This design was run with modified .lib files in place of the original ASAP7 PDK's. Gate delays, capacitances and power were changed (see the excerpt below), so these are not the results of the original ASAP7. The PDK's .lef, .gds and wire RC files are unchanged.

--- src/rtl/serial_adder_pkg.sv ---
// Shared types and defaults for the bit-serial adder controller.
package serial_adder_pkg;

  localparam int DEFAULT_WIDTH = 8;

  typedef enum logic [1:0] {
    IDLE = 2'd0,
    RUN  = 2'd1,
    DONE = 2'd2
  } state_e;

endpackage

--- src/rtl/serial_adder_ctrl.sv ---
// Sequences an external full_adder over WIDTH-bit operands, LSB first,
// with valid/ready handshakes on the operand and result sides.
module serial_adder_ctrl
  import serial_adder_pkg::*;
#(
  parameter int WIDTH = DEFAULT_WIDTH
) (
  input  logic             clk,
  input  logic             rst_n,
  input  logic             in_valid,
  output logic             in_ready,
  input  logic [WIDTH-1:0] a_in,
  input  logic [WIDTH-1:0] b_in,
  input  logic             c_in,
  output logic             out_valid,
  input  logic             out_ready,
  output logic [WIDTH-1:0] sum,
  output logic             c_out,
  output logic             fa_a,
  output logic             fa_b,
  output logic             fa_cin,
  input  logic             fa_s,
  input  logic             fa_cout
);

  localparam int CNT_W = $clog2(WIDTH + 1);

  state_e             state_r;
  state_e             next_state_s;
  logic [WIDTH-1:0]   a_sh_r;
  logic [WIDTH-1:0]   b_sh_r;
  logic [WIDTH-1:0]   sum_sh_r;
  logic [WIDTH-1:0]   next_sum_s;
  logic [WIDTH-1:0]   sum_r;
  logic               carry_r;
  logic               c_out_r;
  logic [CNT_W-1:0]   cnt_r;
  logic               last_s;

  // Shift-based insertion keeps this legal for WIDTH=1 (no zero-width slices).
  assign next_sum_s = (sum_sh_r >> 1) | (WIDTH'(fa_s) << (WIDTH - 1));
  assign last_s     = (cnt_r == CNT_W'(WIDTH - 1));

  assign sum   = sum_r;
  assign c_out = c_out_r;

  // State register.
  always_ff @(posedge clk or negedge rst_n) begin
    if (!rst_n) begin
      state_r <= IDLE;
    end else begin
      state_r <= next_state_s;
    end
  end

  // Next-state decode; handshake and full_adder drives depend on state and registers only.
  always_comb begin
    next_state_s = state_r;
    in_ready     = 1'b0;
    out_valid    = 1'b0;
    fa_a         = 1'b0;
    fa_b         = 1'b0;
    fa_cin       = 1'b0;
    case (state_r)
      IDLE: begin
        in_ready = 1'b1;
        if (in_valid) begin
          next_state_s = RUN;
        end else begin
          next_state_s = IDLE;
        end
      end
      RUN: begin
        fa_a   = a_sh_r[0];
        fa_b   = b_sh_r[0];
        fa_cin = carry_r;
        if (last_s) begin
          next_state_s = DONE;
        end else begin
          next_state_s = RUN;
        end
      end
      DONE: begin
        out_valid = 1'b1;
        if (out_ready) begin
          next_state_s = IDLE;
        end else begin
          next_state_s = DONE;
        end
      end
      default: begin
        next_state_s = IDLE;
      end
    endcase
  end

  // Operand shifters, carry, bit counter and the result registers.
  always_ff @(posedge clk or negedge rst_n) begin
    if (!rst_n) begin
      a_sh_r   <= {WIDTH{1'b0}};
      b_sh_r   <= {WIDTH{1'b0}};
      sum_sh_r <= {WIDTH{1'b0}};
      sum_r    <= {WIDTH{1'b0}};
      carry_r  <= 1'b0;
      c_out_r  <= 1'b0;
      cnt_r    <= {CNT_W{1'b0}};
    end else begin
      case (state_r)
        IDLE: begin
          if (in_valid) begin
            a_sh_r   <= a_in;
            b_sh_r   <= b_in;
            sum_sh_r <= {WIDTH{1'b0}};
            carry_r  <= c_in;
            cnt_r    <= {CNT_W{1'b0}};
          end
        end
        RUN: begin
          a_sh_r   <= a_sh_r >> 1;
          b_sh_r   <= b_sh_r >> 1;
          sum_sh_r <= next_sum_s;
          carry_r  <= fa_cout;
          cnt_r    <= cnt_r + CNT_W'(1);
          if (last_s) begin
            sum_r   <= next_sum_s;
            c_out_r <= fa_cout;
          end
        end
        default: begin
          sum_r <= sum_r;
        end
      endcase
    end
  end

endmodule

--- config.mk ---
export PLATFORM = asap7
export DESIGN_NAME = serial_adder_ctrl
export DESIGN_NICKNAME = d
export VERILOG_FILES = /design/src/rtl/serial_adder_pkg.sv /design/src/rtl/serial_adder_ctrl.sv
export SDC_FILE = /design/constraint.sdc
export NUM_CORES = 1
export LEC_CHECK = 0
export BC_NLDM_LIB_FILES = /design/modified/asap7sc7p5t_AO_RVT_FF_nldm_211120.lib /design/modified/asap7sc7p5t_INVBUF_RVT_FF_nldm_220122.lib /design/modified/asap7sc7p5t_OA_RVT_FF_nldm_211120.lib /design/modified/asap7sc7p5t_SIMPLE_RVT_FF_nldm_211120.lib /design/modified/asap7sc7p5t_SEQ_RVT_FF_nldm_220123.lib
export BUFFER_PORTS_ARGS = -buffer_cell BUFx2_ASAP7_75t_R
export CAP_MARGIN = 10
export CELL_PAD_IN_SITES_DETAIL_PLACEMENT = 1
export CELL_PAD_IN_SITES_GLOBAL_PLACEMENT = 2
export CORE_ASPECT_RATIO = 0.8
export CORE_MARGIN = 1.5
export CORE_UTILIZATION = 41
export CORNER = BC
export CTS_CLUSTER_SIZE = 14
export DETAILED_ROUTE_END_ITERATION = 10
export HOLD_SLACK_MARGIN = 3.0
export PLACE_DENSITY = 0.91
export SLEW_MARGIN = 15
export SYNTH_ARGS = -nofsm -noshare
export SYNTH_HDL_FRONTEND = slang
export SYNTH_SLANG_ARGS = --single-unit
--- constraint.sdc ---
# times in ps, capacitances in fF
create_clock -name clk -period 530 [get_ports clk]
set_input_delay 132.5 -clock clk [delete_from_list [all_inputs] [get_ports clk]]
set_output_delay 132.5 -clock clk [all_outputs]
set_load 1 [all_outputs]
--- asap7_excerpts/config.mk ---
# Excerpt of asap7/config.mk
# The design's config.mk overrides what is set with ?=.
export DONT_USE_CELLS          = *x1p*_ASAP7* *xp*_ASAP7*
export DONT_USE_CELLS          += SDF* ICG*
export IO_PLACER_H             ?= M4
export IO_PLACER_V             ?= M5
export MIN_ROUTING_LAYER       ?= M2
export MIN_CLK_ROUTING_LAYER   ?= M4
export MAX_ROUTING_LAYER       ?= M7
--- asap7_excerpts/tech.lef ---
# Excerpt of asap7/lef/asap7_tech_1x_201209.lef
LAYER M2
  TYPE ROUTING ;
  DIRECTION HORIZONTAL ;
  WIDTH 0.018 ;
  PITCH 0.045 0.036 ;
END M2
LAYER M3
  TYPE ROUTING ;
  DIRECTION VERTICAL ;
  PITCH 0.036 ;
  WIDTH 0.018 ;
END M3
LAYER M4
  TYPE ROUTING ;
  DIRECTION HORIZONTAL ;
  PITCH 0.048 ;
  WIDTH 0.024 ;
END M4
LAYER M5
  TYPE ROUTING ;
  DIRECTION VERTICAL ;
  PITCH 0.048 ;
  WIDTH 0.024 ;
END M5
LAYER M6
  TYPE ROUTING ;
  DIRECTION HORIZONTAL ;
  PITCH 0.064 ;
  WIDTH 0.032 ;
END M6
LAYER M7
  TYPE ROUTING ;
  DIRECTION VERTICAL ;
  PITCH 0.064 ;
  WIDTH 0.032 ;
  TYPE ROUTING ;
  DIRECTION VERTICAL ;
END M7
# Excerpt of asap7/lef/asap7sc7p5t_28_R_1x_220121a.lef
SITE asap7sc7p5t
  CLASS CORE ;
  SIZE 0.054 BY 0.270 ;
END asap7sc7p5t
--- asap7_excerpts/setRC.tcl ---
# Excerpt of asap7/setRC.tcl
# kohm/um and fF/um, for estimates until the routed wires are extracted.
set_layer_rc -layer M2 -resistance 4.62311E-02 -capacitance 1.84542E-01
set_layer_rc -layer M3 -resistance 3.63251E-02 -capacitance 1.53955E-01
set_layer_rc -layer M4 -resistance 2.03083E-02 -capacitance 1.89434E-01
set_layer_rc -layer M5 -resistance 1.93005E-02 -capacitance 1.71593E-01
set_layer_rc -layer M6 -resistance 1.18619E-02 -capacitance 1.76146E-01
set_layer_rc -layer M7 -resistance 1.25311E-02 -capacitance 1.47030E-01
set_wire_rc -signal -resistance 3.23151E-02 -capacitance 1.73323E-01
set_wire_rc -clock -resistance 5.13971E-02 -capacitance 1.44549E-01
--- asap7_excerpts/modified/cells.lib ---
/* modified .lib: these are not the original PDK's values */
/* An excerpt, not the whole library; the values are the modified ones that the flow read. It holds,
   for a selection of cell families, the type with the most total area after synthesis of run 1.
   Some cells of the worst setup path after layout of run 1 are included. Delay tables are given for
   some arcs of that path, cut to the rows and columns near its slews and loads. The other tables
   are samples, cut to their first index points. Units and nominal conditions, the same in each
   file, are given once. Other cells, attributes and tables are omitted. */
/* /design/modified/asap7sc7p5t_AO_RVT_FF_nldm_211120.lib (modified) */
library (asap7sc7p5t_AO_RVT_FF_nldm_211120) {
  delay_model : table_lookup;
  capacitive_load_unit (1,ff);
  leakage_power_unit : "1pW";
  time_unit : "1ps";
  voltage_unit : "1V";
  nom_voltage : 0.77;
  lu_table_template (delay_template_7x7_x1) {
    variable_1 : input_net_transition;
    variable_2 : total_output_net_capacitance;
  }
  power_lut_template (power_template_7x7_x1) {
    variable_1 : input_transition_time;
    variable_2 : total_output_net_capacitance;
  }
  cell (AO22x1_ASAP7_75t_R) {
    area : 0.13122;
    leakage_power () {
      value : 63.9711;
    }
    pin (Y) {
      direction : output;
      function : "(A1 * A2) + (B1 * B2)";
      timing () {
        related_pin : "A1";
        timing_sense : positive_unate;
        timing_type : combinational;
        cell_rise (delay_template_7x7_x1) {
          index_1 ("5, 10");
          index_2 ("0.72, 1.44");
          values ( \
            "19.5777, 22.7084", \
            "20.7908, 23.9174" \
          );
        }
      }
      internal_power () {
        related_pin : "B2";
        when : "(!A1 * !A2 * B1)";
        rise_power (power_template_7x7_x1) {
          index_1 ("5, 10");
          index_2 ("0.72, 1.44, 2.88");
          values ( \
            "0.0916412, 0.0953883, 0.0994539", \
            "0.0885318, 0.0920605, 0.0961751" \
          );
        }
      }
    }
    pin (A1) {
      direction : input;
      capacitance : 0.419272;
    }
    pin (A2) {
      direction : input;
      capacitance : 0.455604;
    }
    pin (B1) {
      direction : input;
      capacitance : 0.443881;
    }
    pin (B2) {
      direction : input;
      capacitance : 0.47079;
    }
  }
}
/* /design/modified/asap7sc7p5t_INVBUF_RVT_FF_nldm_220122.lib (modified) */
library (asap7sc7p5t_INVBUF_RVT_FF_nldm_211120) {
  lu_table_template (delay_template_7x7_x1) {
    variable_1 : input_net_transition;
    variable_2 : total_output_net_capacitance;
  }
  power_lut_template (power_template_7x7_x1) {
    variable_1 : input_transition_time;
    variable_2 : total_output_net_capacitance;
  }
  cell (BUFx2_ASAP7_75t_R) {
    area : 0.0729;
    leakage_power () {
      value : 95.6765;
    }
    pin (Y) {
      direction : output;
      function : "A";
      timing () {
        related_pin : "A";
        timing_sense : positive_unate;
        timing_type : combinational;
        cell_rise (delay_template_7x7_x1) {
          index_1 ("5, 10, 20");
          index_2 ("1.44, 2.88, 5.76");
          values ( \
            "21.5594, 25.4449, 32.3348", \
            "24.15, 28.0256, 34.9196", \
            "28.7409, 32.5923, 39.4689" \
          );
        }
      }
    }
    pin (A) {
      direction : input;
      capacitance : 0.519338;
    }
  }
  cell (INVx1_ASAP7_75t_R) {
    area : 0.04374;
    leakage_power () {
      value : 31.3116;
    }
    pin (Y) {
      direction : output;
      function : "!A";
      internal_power () {
        related_pin : "A";
        rise_power (power_template_7x7_x1) {
          index_1 ("5, 10");
          index_2 ("0.72, 1.44, 2.88");
          values ( \
            "0.0967907, 0.0996855, 0.102061", \
            "0.0931928, 0.094935, 0.0966983" \
          );
        }
      }
    }
    pin (A) {
      direction : input;
      capacitance : 0.594833;
    }
  }
  cell (INVx2_ASAP7_75t_R) {
    area : 0.05832;
    pin (Y) {
      direction : output;
      function : "!A";
      timing () {
        related_pin : "A";
        timing_sense : negative_unate;
        timing_type : combinational;
        cell_rise (delay_template_7x7_x1) {
          index_1 ("40, 80, 160");
          index_2 ("5.76, 11.52");
          values ( \
            "22.8529, 32.7709", \
            "30.7077, 44.1261", \
            "41.6732, 59.815" \
          );
        }
      }
    }
    pin (A) {
      direction : input;
      capacitance : 1.14879;
    }
  }
}
/* /design/modified/asap7sc7p5t_OA_RVT_FF_nldm_211120.lib (modified) */
library (asap7sc7p5t_OA_RVT_FF_nldm_211120) {
  lu_table_template (delay_template_7x7_x1) {
    variable_1 : input_net_transition;
    variable_2 : total_output_net_capacitance;
  }
  cell (OAI22x1_ASAP7_75t_R) {
    area : 0.1458;
    leakage_power () {
      value : 148.897;
    }
    pin (Y) {
      direction : output;
      function : "(!A1 * !A2) + (!B1 * !B2)";
      timing () {
        related_pin : "A1";
        timing_sense : negative_unate;
        timing_type : combinational;
        cell_rise (delay_template_7x7_x1) {
          index_1 ("5, 10, 20");
          index_2 ("0.72, 1.44");
          values ( \
            "7.41469, 9.39593", \
            "8.50967, 10.4851", \
            "10.1124, 12.4475" \
          );
        }
      }
    }
    pin (A1) {
      direction : input;
      capacitance : 1.20962;
    }
    pin (A2) {
      direction : input;
      capacitance : 1.34854;
    }
    pin (B1) {
      direction : input;
      capacitance : 1.11543;
    }
    pin (B2) {
      direction : input;
      capacitance : 1.26175;
    }
  }
}
/* /design/modified/asap7sc7p5t_SIMPLE_RVT_FF_nldm_211120.lib (modified) */
library (asap7sc7p5t_SIMPLE_RVT_FF_nldm_250407) {
  lu_table_template (delay_template_7x7) {
    variable_1 : input_net_transition;
    variable_2 : total_output_net_capacitance;
  }
  cell (AND2x2_ASAP7_75t_R) {
    area : 0.08748;
    cell_leakage_power : 80.4228;
    leakage_power () {
      value : 80.4228;
    }
    pin (Y) {
      direction : output;
      function : "(A * B)";
    }
    pin (A) {
      direction : input;
      capacitance : 0.639046;
    }
    pin (B) {
      direction : input;
      capacitance : 0.652022;
    }
  }
  cell (AND3x1_ASAP7_75t_R) {
    area : 0.08748;
    pin (Y) {
      direction : output;
      function : "(A * B * C)";
      timing () {
        related_pin : "A";
        timing_sense : positive_unate;
        timing_type : combinational;
        cell_rise (delay_template_7x7) {
          index_1 ("20, 40, 80");
          index_2 ("0.72, 1.44");
          values ( \
            "28.5791, 32.3304", \
            "33.4941, 37.283", \
            "40.4558, 44.2837" \
          );
        }
      }
    }
    pin (A) {
      direction : input;
      capacitance : 0.738254;
    }
    pin (B) {
      direction : input;
      capacitance : 0.692065;
    }
    pin (C) {
      direction : input;
      capacitance : 0.729321;
    }
  }
  cell (NAND2x1_ASAP7_75t_R) {
    area : 0.08748;
    cell_leakage_power : 56.9578;
    leakage_power () {
      value : 56.9578;
    }
    pin (Y) {
      direction : output;
      function : "(!A) + (!B)";
      timing () {
        related_pin : "A";
        timing_sense : negative_unate;
        timing_type : combinational;
        cell_rise (delay_template_7x7) {
          index_1 ("5, 10, 20");
          index_2 ("0.72, 1.44");
          values ( \
            "10.0039, 12.5868", \
            "12.1182, 14.7166", \
            "15.8596, 18.9513" \
          );
        }
      }
    }
    pin (A) {
      direction : input;
      capacitance : 0.949502;
    }
    pin (B) {
      direction : input;
      capacitance : 0.950884;
    }
  }
  cell (NOR2x1_ASAP7_75t_R) {
    area : 0.08748;
    cell_leakage_power : 61.011;
    leakage_power () {
      value : 61.011;
    }
    pin (Y) {
      direction : output;
      function : "(!A * !B)";
      timing () {
        related_pin : "A";
        timing_sense : negative_unate;
        timing_type : combinational;
        cell_rise (delay_template_7x7) {
          index_1 ("5, 10");
          index_2 ("0.72, 1.44, 2.88");
          values ( \
            "6.79579, 8.68784, 12.3885", \
            "8.01646, 9.9689, 13.688" \
          );
        }
      }
    }
    pin (A) {
      direction : input;
      capacitance : 1.25286;
    }
    pin (B) {
      direction : input;
      capacitance : 1.26982;
    }
  }
  cell (OR3x1_ASAP7_75t_R) {
    area : 0.08748;
    cell_leakage_power : 64.798;
    leakage_power () {
      value : 64.798;
    }
    pin (Y) {
      direction : output;
      function : "(A) + (B) + (C)";
      timing () {
        related_pin : "A";
        timing_sense : positive_unate;
        timing_type : combinational;
        cell_rise (delay_template_7x7) {
          index_1 ("5, 10");
          index_2 ("0.72, 1.44, 2.88");
          values ( \
            "10.0854, 12.1868, 16.1255", \
            "11.5061, 13.6102, 17.5564" \
          );
        }
      }
    }
    pin (A) {
      direction : input;
      capacitance : 0.673306;
    }
    pin (B) {
      direction : input;
      capacitance : 0.631583;
    }
    pin (C) {
      direction : input;
      capacitance : 0.665656;
    }
  }
  cell (TIEHIx1_ASAP7_75t_R) {
    area : 0.04374;
    cell_leakage_power : 0.579447;
    leakage_power () {
      value : 0.579447;
    }
    pin (H) {
      direction : output;
      function : "1";
    }
  }
}
/* /design/modified/asap7sc7p5t_SEQ_RVT_FF_nldm_220123.lib (modified) */
library (asap7sc7p5t_SEQ_RVT_FF_nldm_220123) {
  lu_table_template (delay_template_7x7) {
    variable_1 : input_net_transition;
    variable_2 : total_output_net_capacitance;
  }
  power_lut_template (passive_power_template_7x1) {
    variable_1 : input_transition_time;
  }
  cell (DFFASRHQNx1_ASAP7_75t_R) {
    area : 0.37908;
    leakage_power () {
      value : 148.723;
    }
    pin (QN) {
      direction : output;
      function : "IQN";
      timing () {
        related_pin : "CLK";
        timing_sense : non_unate;
        timing_type : rising_edge;
        cell_fall (delay_template_7x7) {
          index_1 ("40, 80, 160");
          index_2 ("11.52, 23.04");
          values ( \
            "112.584, 151.417", \
            "120.318, 159.173", \
            "130.357, 169.191" \
          );
        }
      }
    }
    pin (CLK) {
      direction : input;
      capacitance : 0.649066;
      internal_power () {
        when : "(!D * !RESETN * !SETN * !QN)";
        rise_power (passive_power_template_7x1) {
          index_1 ("5, 10, 20");
          values ( \
            "0.177285, 0.17472, 0.172235" \
          );
        }
      }
    }
    pin (D) {
      direction : input;
      capacitance : 0.804223;
    }
    pin (RESETN) {
      direction : input;
      capacitance : 1.03575;
    }
    pin (SETN) {
      direction : input;
      capacitance : 1.50215;
    }
    ff (IQN,IQNN) {
      clear : "!SETN";
      clocked_on : "CLK";
      next_state : "!D";
      preset : "!RESETN";
    }
  }
}
# results with the modified .lib
# Cells and area after synthesis of run 1, for the excerpt's cell types
[synth_cell_usage]
columns = ["lib_cell", "count", "total_area_um2"]
rows = [
  ["DFFASRHQNx1", 39, 14.784],
  ["AO22x1", 17, 2.231],
  ["INVx1", 33, 1.443],
  ["NOR2x1", 15, 1.312],
  ["AND2x2", 12, 1.050],
  ["OAI22x1", 7, 1.021],
  ["AND3x1", 7, 0.612],
  ["BUFx2", 6, 0.437],
  ["OR3x1", 2, 0.175],
  ["INVx2", 2, 0.117],
  ["NAND2x1", 1, 0.087],
  ["TIEHIx1", 1, 0.044],
  ["other types (10)", 42, 5.118],
  ["total", 184, 28.431],
]

# Slew, load and delay along the final worst setup path of run 1
# Loads are pin plus wire capacitance. Wire resistance can move a delay away from a plain table lookup.
[layout_launch]
kind = "register to output"
launch_clock_arrival_ps = 69.5
[layout_path_arcs]
columns = ["lib_cell", "arc", "edges", "input_wire_delay_ps", "input_slew_ps", "output_load_fF", "cell_delay_ps"]
rows = [
  ["DFFASRHQNx1", "CLK -> QN", "rise -> fall", 0.0, 48.3, 18.28, 134.7],
  ["INVx2", "A -> Y", "fall -> rise", 3.4, 148.3, 7.97, 46.4],
  ["AND3x1", "A -> Y", "rise -> rise", 0.3, 61.2, 0.66, 36.8],
  ["BUFx2", "A -> Y", "rise -> rise", 0.1, 16.2, 1.18, 26.3],
]
[layout_capture]
arrival_time_ps = 317.6
t_required_ps = 397.5
slack_ps = 79.9

# results with the modified .lib
==> run metrics, run 1 <==
drt drc 0; ANT nets after route 0; GP Congestion 0.516; post-CTS repair timing setup buffer count 0; Post-Syn Area 28.4 µm²; Routed WL 574 µm; CTS Hold Bufs 0; CTS buffer count 5; worst-case clock buffer depth 2; first-pass GRT wire length 922 µm; Most Crowded Layer GR M2; layout net count 281; syn_area_per_cell 0.155 µm²; grt M3 use 10.8%; critical path required time 398 ps; FF/Latch Area 14.8 µm²; Area Growth Syn to Fin 22.3%; worst hold margin 53.1 ps; cell count after synthesis 184; IO Count 37; Placed Area 33.5 µm²; Final Util 51.3%; Yosys cell types 22; Worst setup SP type flop; worst vdd ir 1.99 mV; worst path bufs/invs 2; Critical Setup Path Class reg -> out; Slew headroom 39.7%; CP Cell Sequence INVx2 -> AND3x1 -> BUFx2; Worst Path Arrival 318 ps; Setup-failing EPs final 0; Layout Skew 7.18 ps; TritonCTS clock tree built; sequential share of the synthesized area 52.0%; ANT cells 0; Hold Fails Final Rpt 0; Power Density 10,300 nW/µm²; Pleak 12.7 nW; DP HPWL 427 µm; layout cell share with drive strength beyond 1 24.8%; Pre-antenna DRT Iters 3; Worst setup EP type output pin; Max stage delay on crit path 135 ps; CTS H-Tree Depth 2; Max FO, Critical Path 24; DIE WIDTH 12.3 µm; Worst-Skew Late Latency 72 ps; outcome finished clean; worst hold path type in -> async; Finished Cell Area 34.8 µm²; Yosys reg bits 39; Root Buffer BUFx2; achievable frequency 2220 MHz; total grt overflow 0; largest net degree at the start of global routing 40; area of the multi-input gates 11.2 µm²; Pwr Total 0.000357 W; die height 10.4 µm; final number of max-transition violations 0; max-cap violation count 0; CP max stage cell DFFASRHQNx1; Tot GR Track Use 5.62%; YS warnings 1; 1st-iter DRT viols 65; fin crit share 84.9%; DR WL/cell 1.84 µm; post_cts resized 0; Fin Setup TNS 0 ps; # fillers 473; vias in the first global route 1,895; grt M2 use 12.5%; Initial Util 42.0%; Avg Vias per Cell 6.25; M4 GRT Util 1.77%; CTS clk-pin slew, worst paths 53 ps; unrepaired setup endpoints after global routing no; Top delay family on crit path flip-flops; TritonCTS sink count 39; full die area 129 µm²; core region area 67.7 µm²; # rows 27; via count 1,951; pin slew with the least headroom to its limit 193 ps; PortBufs 36; minimum clock period 450 ps
-- layout by cell type, fill, tap and decap left out, types with 10 or more instances in the layout --
cell type | synthesis | final
BUFx2 | 6 | 41
DFFASRHQNx1 | 39 | 39
TIEHIx1 | 1 | 39
INVx1 | 33 | 33
AO22x1 | 17 | 17
NOR2x1 | 15 | 15
AO221x1 | 14 | 14
AND2x2 | 12 | 12
AO21x1 | 10 | 10
-- Yosys cell counts (all sizes together) --
master / number / share of area, %
AND5: 1 / 1.0
AO21: 10 / 3.1
AO221: 14 / 7.2
TIEHI: 1 / 0.15
INV: 35 / 5.5
OAI22: 7 / 3.6
AO22: 17 / 7.8
AND2: 13 / 4.2
NOR2: 15 / 4.6
OR4: 1 / 0.36
DFFASRHQN: 39 / 52
AOI21: 7 / 2.9
BUF: 10 / 3.0
OR3: 2 / 0.62
OA21: 2 / 0.72
AND3: 7 / 2.2
NAND2: 1 / 0.31
AO32: 2 / 0.82
-- per-layer routing --
metal	vias to the layer above	wire, µm
M4	42	29
M5	2	32
M6	0	0
M2	1087	234
M1	742	-
M7	-	0
M3	78	276
-- final timing paths --
path                                  start          end  slack [ps]  cells past startpoint
worst max-delay path             state_r[0]       fa_cin          80                      3
worst min-delay path                  rst_n    a_sh_r[0]          53                      1
worst max register to register   state_r[0]        c_out         190                      4
worst min register to register  sum_sh_r[1]  sum_sh_r[1]          55                      1
max in group asynchronous             rst_n      carry_r         356                      3
min in group clk                sum_sh_r[1]  sum_sh_r[1]          55                      1
-- logic make-up after synthesis --
kind of cell	count (synthesis)	synth area share, %
AO/OA/AOI/OAI	59	26.1
buffers and inverters	45	8.46
flip-flops	39	52.0
other	1	0.154
AND/OR/NAND/NOR	40	13.3
-- worst register-to-register path, stage delays in order, from the launching register on --
cell and delay (ps):
DFFASRHQNx1 135, INVx2 50, AND2x4 40, AND5x2 71, AO21x1 28
-- power by group --
part | leakage, nW | switching (W) | internal [W]
logic | 8.86 | 0.000102 | 0.0000648
registers | 3.39 | 0.0000476 | 0.0000898
clock network | 0.425 | 0.0000424 | 0.0000106
-- through the flow --
step,worst slack [ps],cells
2_1_floorplan,230,222
3_3_place_gp,168,303
5_1_grt,67.5,312
3_5_place_dp,165,303
4_1_cts,79.8,310
6_report,79.9,312
-- sequential cells by signal, indices dropped and copies added, names as in the netlist --
signal    count
c_out         1
sum_sh_r      7
cnt_r         4
a_sh_r        8
b_sh_r        8
carry_r       1
state_r       2
sum           8
-- area by class of cell --
class | instances | share of cell area, %
Tap cell | 54 | 4.53
Tie cell | 39 | 4.91
Sequential cell | 39 | 42.5
Clock inverter | 1 | 0.294
Multi-Input combinational cell | 99 | 32.2
Clock buffer | 6 | 1.38
Inverter | 35 | 4.49
Timing Repair Buffer | 39 | 9.65
No activity file was read; power rests on OpenSTA's default activity.
==> run 2, diff against run 1 <==
--- a/config.mk
+++ b/config.mk
@@ -12,12 +12,12 @@
 export CELL_PAD_IN_SITES_GLOBAL_PLACEMENT = 2
 export CORE_ASPECT_RATIO = 0.8
 export CORE_MARGIN = 1.5
-export CORE_UTILIZATION = 41
+export CORE_UTILIZATION = 38
 export CORNER = BC
 export CTS_CLUSTER_SIZE = 14
 export DETAILED_ROUTE_END_ITERATION = 10
 export HOLD_SLACK_MARGIN = 3.0
-export PLACE_DENSITY = 0.91
+export PLACE_DENSITY = 0.86
 export SLEW_MARGIN = 15
 export SYNTH_ARGS = -nofsm -noshare
 export SYNTH_HDL_FRONTEND = slang
==> constraint.sdc (replaced) <==
# times in ps, capacitances in fF
create_clock -name clk -period 420 [get_ports clk]
set_input_delay 105 -clock clk [delete_from_list [all_inputs] [get_ports clk]]
set_output_delay 105 -clock clk [all_outputs]
set_load 1 [all_outputs]
# results with the modified .lib
==> run metrics, run 2 (same netlist as run 1, synthesis figures left out) <==
outcome finished clean; layout net count 283; DP HPWL 450 µm; Pre-antenna DRT Iters 2; CTS clk-pin slew, worst paths 56 ps; 1st-iter DRT viols 71; Psw 0.000253 W; most frequent cells in the layout BUFx2, DFFASRHQNx1, TIEHIx1; PortBufs 36; Worst setup SP type flop; largest net degree at the start of global routing 24; TritonCTS clock tree built; CTS H-Tree Depth 2; pin slew with the least headroom to its limit 157 ps; Final Util 47.7%; Layout Skew 7.33 ps; Critical Setup Path Class reg -> out; P_int 0.000208 W; via count 2,039; CTS buffer count 5; Avg Vias per Cell 6.43; drt drc 0; first-pass GRT wire length 961 µm; vias in the first global route 1,965; WL M3 284 µm; TritonCTS sink count 39; leading cell type in the layout, fill and taps excluded BUFx2; Power Density 13,300 nW/µm²; CTS Hold Bufs 0; post_cts resized 0; worst path bufs/invs 2; Setup-failing EPs final 0; ANT cells 0; CP Cell Sequence INVx2 -> AND3x1 -> BUFx2; M4 wire length 40 µm; Tot GR Track Use 5.54%; worst-case clock buffer depth 2; final number of max-transition violations 0; total grt overflow 0; max-cap violation count 0; Hold Fails Final Rpt 0; Clk network pwr share 16.2%; unrepaired setup endpoints after global routing no; achievable frequency 2590 MHz; Combinational Power Share 47.5%; # fillers 485; worst hold path type in -> reg; worst vdd ir 2.78 mV; ANT nets after route 0; die height 10.7 µm; Initial Util 39.1%; Fin Setup TNS 0 ps; fin crit share 92.1%; IO Count 37; critical path required time 315 ps; minimum clock period 387 ps; Slew headroom 51.0%; Max FO, Critical Path 13; GP Congestion 0.506; FF/Latch Area 14.8 µm²; Routed M2 length 235 µm; Area Growth Syn to Fin 21.9%; CP max stage cell DFFASRHQNx1; post-CTS repair timing setup buffer count 0; area of the multi-input gates 11.2 µm²; Root Buffer BUFx2; Max stage delay on crit path 107 ps; Pleak 12.5 nW; Routed WL 601 µm; layout cell share with drive strength beyond 1 25.7%; Worst Path Arrival 282 ps; full die area 136 µm²; DIE WIDTH 12.7 µm; Reg power frac 36.3%; Worst setup EP type output pin; Worst-Skew Late Latency 75 ps; Top delay family on crit path flip-flops; switching part of the total 54.8%; # rows 28; core region area 72.7 µm²; DR WL/cell 1.90 µm
[run 2: cell count changes in the layout (fill, tap and decap cells not counted)]
cell / delta
INVx6: +2
BUFx16f: -2
BUFx3: +3
INVx3: +1
INVx5: -1
BUFx6f: +1
BUFx5: -1
[run 2: power groups by stage]
stage	registers, W	logic [W]	clock network [W]
6_report	0.000167	0.000219	0.0000747
3_5_place_dp	0.000169	0.000220	0
3_3_place_gp	0.000167	0.000217	0
2_1_floorplan	0.000158	0.000182	0
4_1_cts	0.000167	0.000221	0.0000755
5_1_grt	0.000172	0.000234	0.0000795
[run 2: metrics by stage]
step | power [W] | hold WS (ps) | instances | cell area (µm²) | setup WS (ps)
6_report | 0.000461 | 39.7 | 317 | 34.7 | 33.3
3_3_place_gp | 0.000385 | 55.3 | 309 | 34.0 | 124
5_1_grt | 0.000485 | 36.3 | 317 | 34.7 | 17.7
4_1_cts | 0.000464 | 38.2 | 317 | 34.7 | 29.9
2_1_floorplan | 0.000340 | 53.7 | 222 | 30.1 | 148
3_5_place_dp | 0.000389 | 56.5 | 309 | 34.0 | 123
[run 2: final cells by class]
class,instances,area share (%)
clock buffers,5,1.05
multi-input cells,99,32.3
well taps,56,4.71
inverters,35,4.50
repair buffers,41,9.00
flip-flops and latches,39,42.6
tie cells,39,4.92
clock inverters,3,0.883
[run 2: final timing paths]
path | slack, ps | end | depth (start not counted) | from
max reg2reg | 116 | c_out | 4 | state_r[0]
max | 33 | fa_cin | 3 | state_r[0]
min | 40 | sum_sh_r[7] | 3 | fa_s
min in group asynchronous | 45 | a_sh_r[0] | 1 | rst_n
min reg2reg | 54 | sum_sh_r[5] | 1 | sum_sh_r[6]
max in group asynchronous | 265 | sum_sh_r[2] | 2 | rst_n
[run 2: per-layer routing]
metal	global-route usage (%)	vias to the layer above	share of wire (%)
M4	1.73	34	6.7
M6	0	0	0
M3	10.5	104	47
M1	-	747	-
M5	2.48	0	6.8
M2	12.4	1154	39
M7	0	-	0
[run 2: worst register-to-register path, stage delays in order, from the launching register on]
cell	delay (ps)
DFFASRHQNx1	107
INVx2	40
AND2x4	39
AND5x2	71
AO21x1	30
==> run 3, diff against run 2 <==
==> constraint.sdc (replaced) <==
# times in ps, capacitances in fF
create_clock -name clk -period 420 [get_ports clk]
set_input_delay 105 -clock clk [delete_from_list [all_inputs] [get_ports clk]]
set_output_delay 105 -clock clk [all_outputs]
set_load 2 [all_outputs]
# results with the modified .lib
==> run metrics, run 3 (same netlist as run 1, synthesis figures left out) <==
outcome finished clean; cell total after placement 309; worst hold path type in -> reg; worst vdd ir 2.77 mV; P_int 0.000210 W; Reg2Reg Capture Point c_out; largest net degree at the start of global routing 24; Top delay family on crit path flip-flops; TritonCTS sink count 39; Setup-failing EPs final 0; worst-case clock buffer depth 2; pin slew with the least headroom to its limit 154 ps; layout cell share with drive strength beyond 1 25.7%; via count 1,955; post-CTS repair timing setup buffer count 0; worst path bufs/invs 2; CTS buffer count 5; drt drc 0; Max FO, Critical Path 13; Avg Vias per Cell 6.17; TritonCTS clock tree built; # rows 28; 1st-iter DRT viols 66; DR WL/cell 1.83 µm; first-pass GRT wire length 925 µm; achievable frequency 2560 MHz; CTS H-Tree Depth 2; Hold Path Stages 3; Area Growth Syn to Fin 22.0%; CTS Hold Bufs 0; Worst setup SP type flop; Initial Util 39.1%; Tot GR Track Use 5.33%; CTS clk-pin slew, worst paths 53 ps; layout net count 283; Endpoint, Worst Hold sum_sh_r[7]; reg2reg path depth 4; Max stage delay on crit path 108 ps; Combinational Power Share 48.6%; CP max stage cell DFFASRHQNx1; core region area 72.7 µm²; final number of max-transition violations 0; Clk network pwr share 15.5%; Layout Skew 6.87 ps; Pre-antenna DRT Iters 3; CP Cell Sequence INVx2 -> AND3x1 -> BUFx2; post-route insts no fill 317; unrepaired setup endpoints after global routing no; Reg power frac 35.8%; ANT nets after route 0; Critical Setup Path Class reg -> out; Worst Path Arrival 286 ps; die height 10.7 µm; IO Count 37; Pleak 12.6 nW; FF/Latch Area 14.8 µm²; critical path required time 315 ps; Slew headroom 51.9%; Psw 0.000255 W; Hold Fails Final Rpt 0; ANT cells 0; GP Congestion 0.506; Fin Setup TNS 0 ps; max-cap violation count 0; M4 wire length 35 µm; area of the multi-input gates 11.2 µm²; minimum clock period 391 ps; Pwr Total 0.000465 W; DP HPWL 440 µm; switching part of the total 54.9%; most frequent cells in the layout BUFx2, DFFASRHQNx1, TIEHIx1; reg2reg start state_r[0]; Routed M2 length 231 µm; Worst-Skew Late Latency 73 ps; DIE WIDTH 12.7 µm; total grt overflow 0; fin crit share 93.1%; Power Density 13,400 nW/µm²; WL M3 275 µm; post_cts resized 0; Root Buffer BUFx2; # fillers 466; vias in the first global route 1,950; leading cell type in the layout, fill and taps excluded BUFx2; Worst setup EP type output pin; R2R Setup Slk 114 ps; full die area 136 µm²; PortBufs 36; Top Layer Used M5; Hold Path Origin fa_s; Routed WL 580 µm
run 3: cell types whose count changed in the layout (fill, tap and decap cells not counted):
| cell | before | now |
|---|---|---|
| BUFx5 | 0 | 1 |
| INVx3 | 1 | 0 |
| INVx6 | 2 | 0 |
| INVx5 | 0 | 2 |
run 3: worst register-to-register path, delay by kind of cell (launching register included):
| kind | cells | stage delay, ps |
|---|---|---|
| DFF | 1 | 108 |
| and+or+nand+nor | 2 | 110 |
| buffers and inverters | 1 | 41 |
| AOI/OAI and AO/OA | 1 | 30 |
run 3: layout make-up:
class / count / share of cell area, %
Sequential cell: 39 / 42.6
Multi-Input combinational cell: 99 / 32.3
Timing Repair Buffer: 41 / 9.00
Tie cell: 39 / 4.92
Tap cell: 56 / 4.71
Inverter: 35 / 4.50
Clock buffer: 6 / 1.39
Clock inverter: 2 / 0.588
run 3: through the flow:
stage / util [%] / instance area [µm²] / hold slack, ps / worst slack (ps)
after global placement: 46.8 / 34.0 / 55.3 / 119
after CTS: 47.7 / 34.7 / 40.7 / 26.1
after detailed placement: 46.8 / 34.0 / 56.9 / 117
final: 47.7 / 34.7 / 42.1 / 29.1
after floorplan: - / 30.1 / 53.7 / 143
after global routing: 47.7 / 34.7 / 38.8 / 15.7
run 3: power by group through the flow:
stage               combinational, W  sequential [W]  clock [W]
finish                      0.000226        0.000167  0.0000723
global route                0.000241        0.000172  0.0000779
CTS                         0.000229        0.000168  0.0000744
detailed placement          0.000228        0.000170          0
global placement            0.000225        0.000168          0
floorplan                   0.000191        0.000158          0
run 3: per-layer routing:
metal,vias to the layer above,GRT usage (%)
M2,1096,11.3
M5,0,2.42
M3,76,10.5
M4,36,1.90
M7,-,0
M1,747,-
M6,0,0
run 3: worst max path at each step:
stage	end	cells past startpoint	from
2_1_floorplan	fa_a	3	state_r[1]
3_3_place_gp	fa_cin	3	state_r[0]
3_5_place_dp	fa_cin	3	state_r[0]
4_1_cts	out_valid	3	state_r[1]
5_1_grt	fa_b	3	state_r[0]
6_report	fa_cin	3	state_r[0]
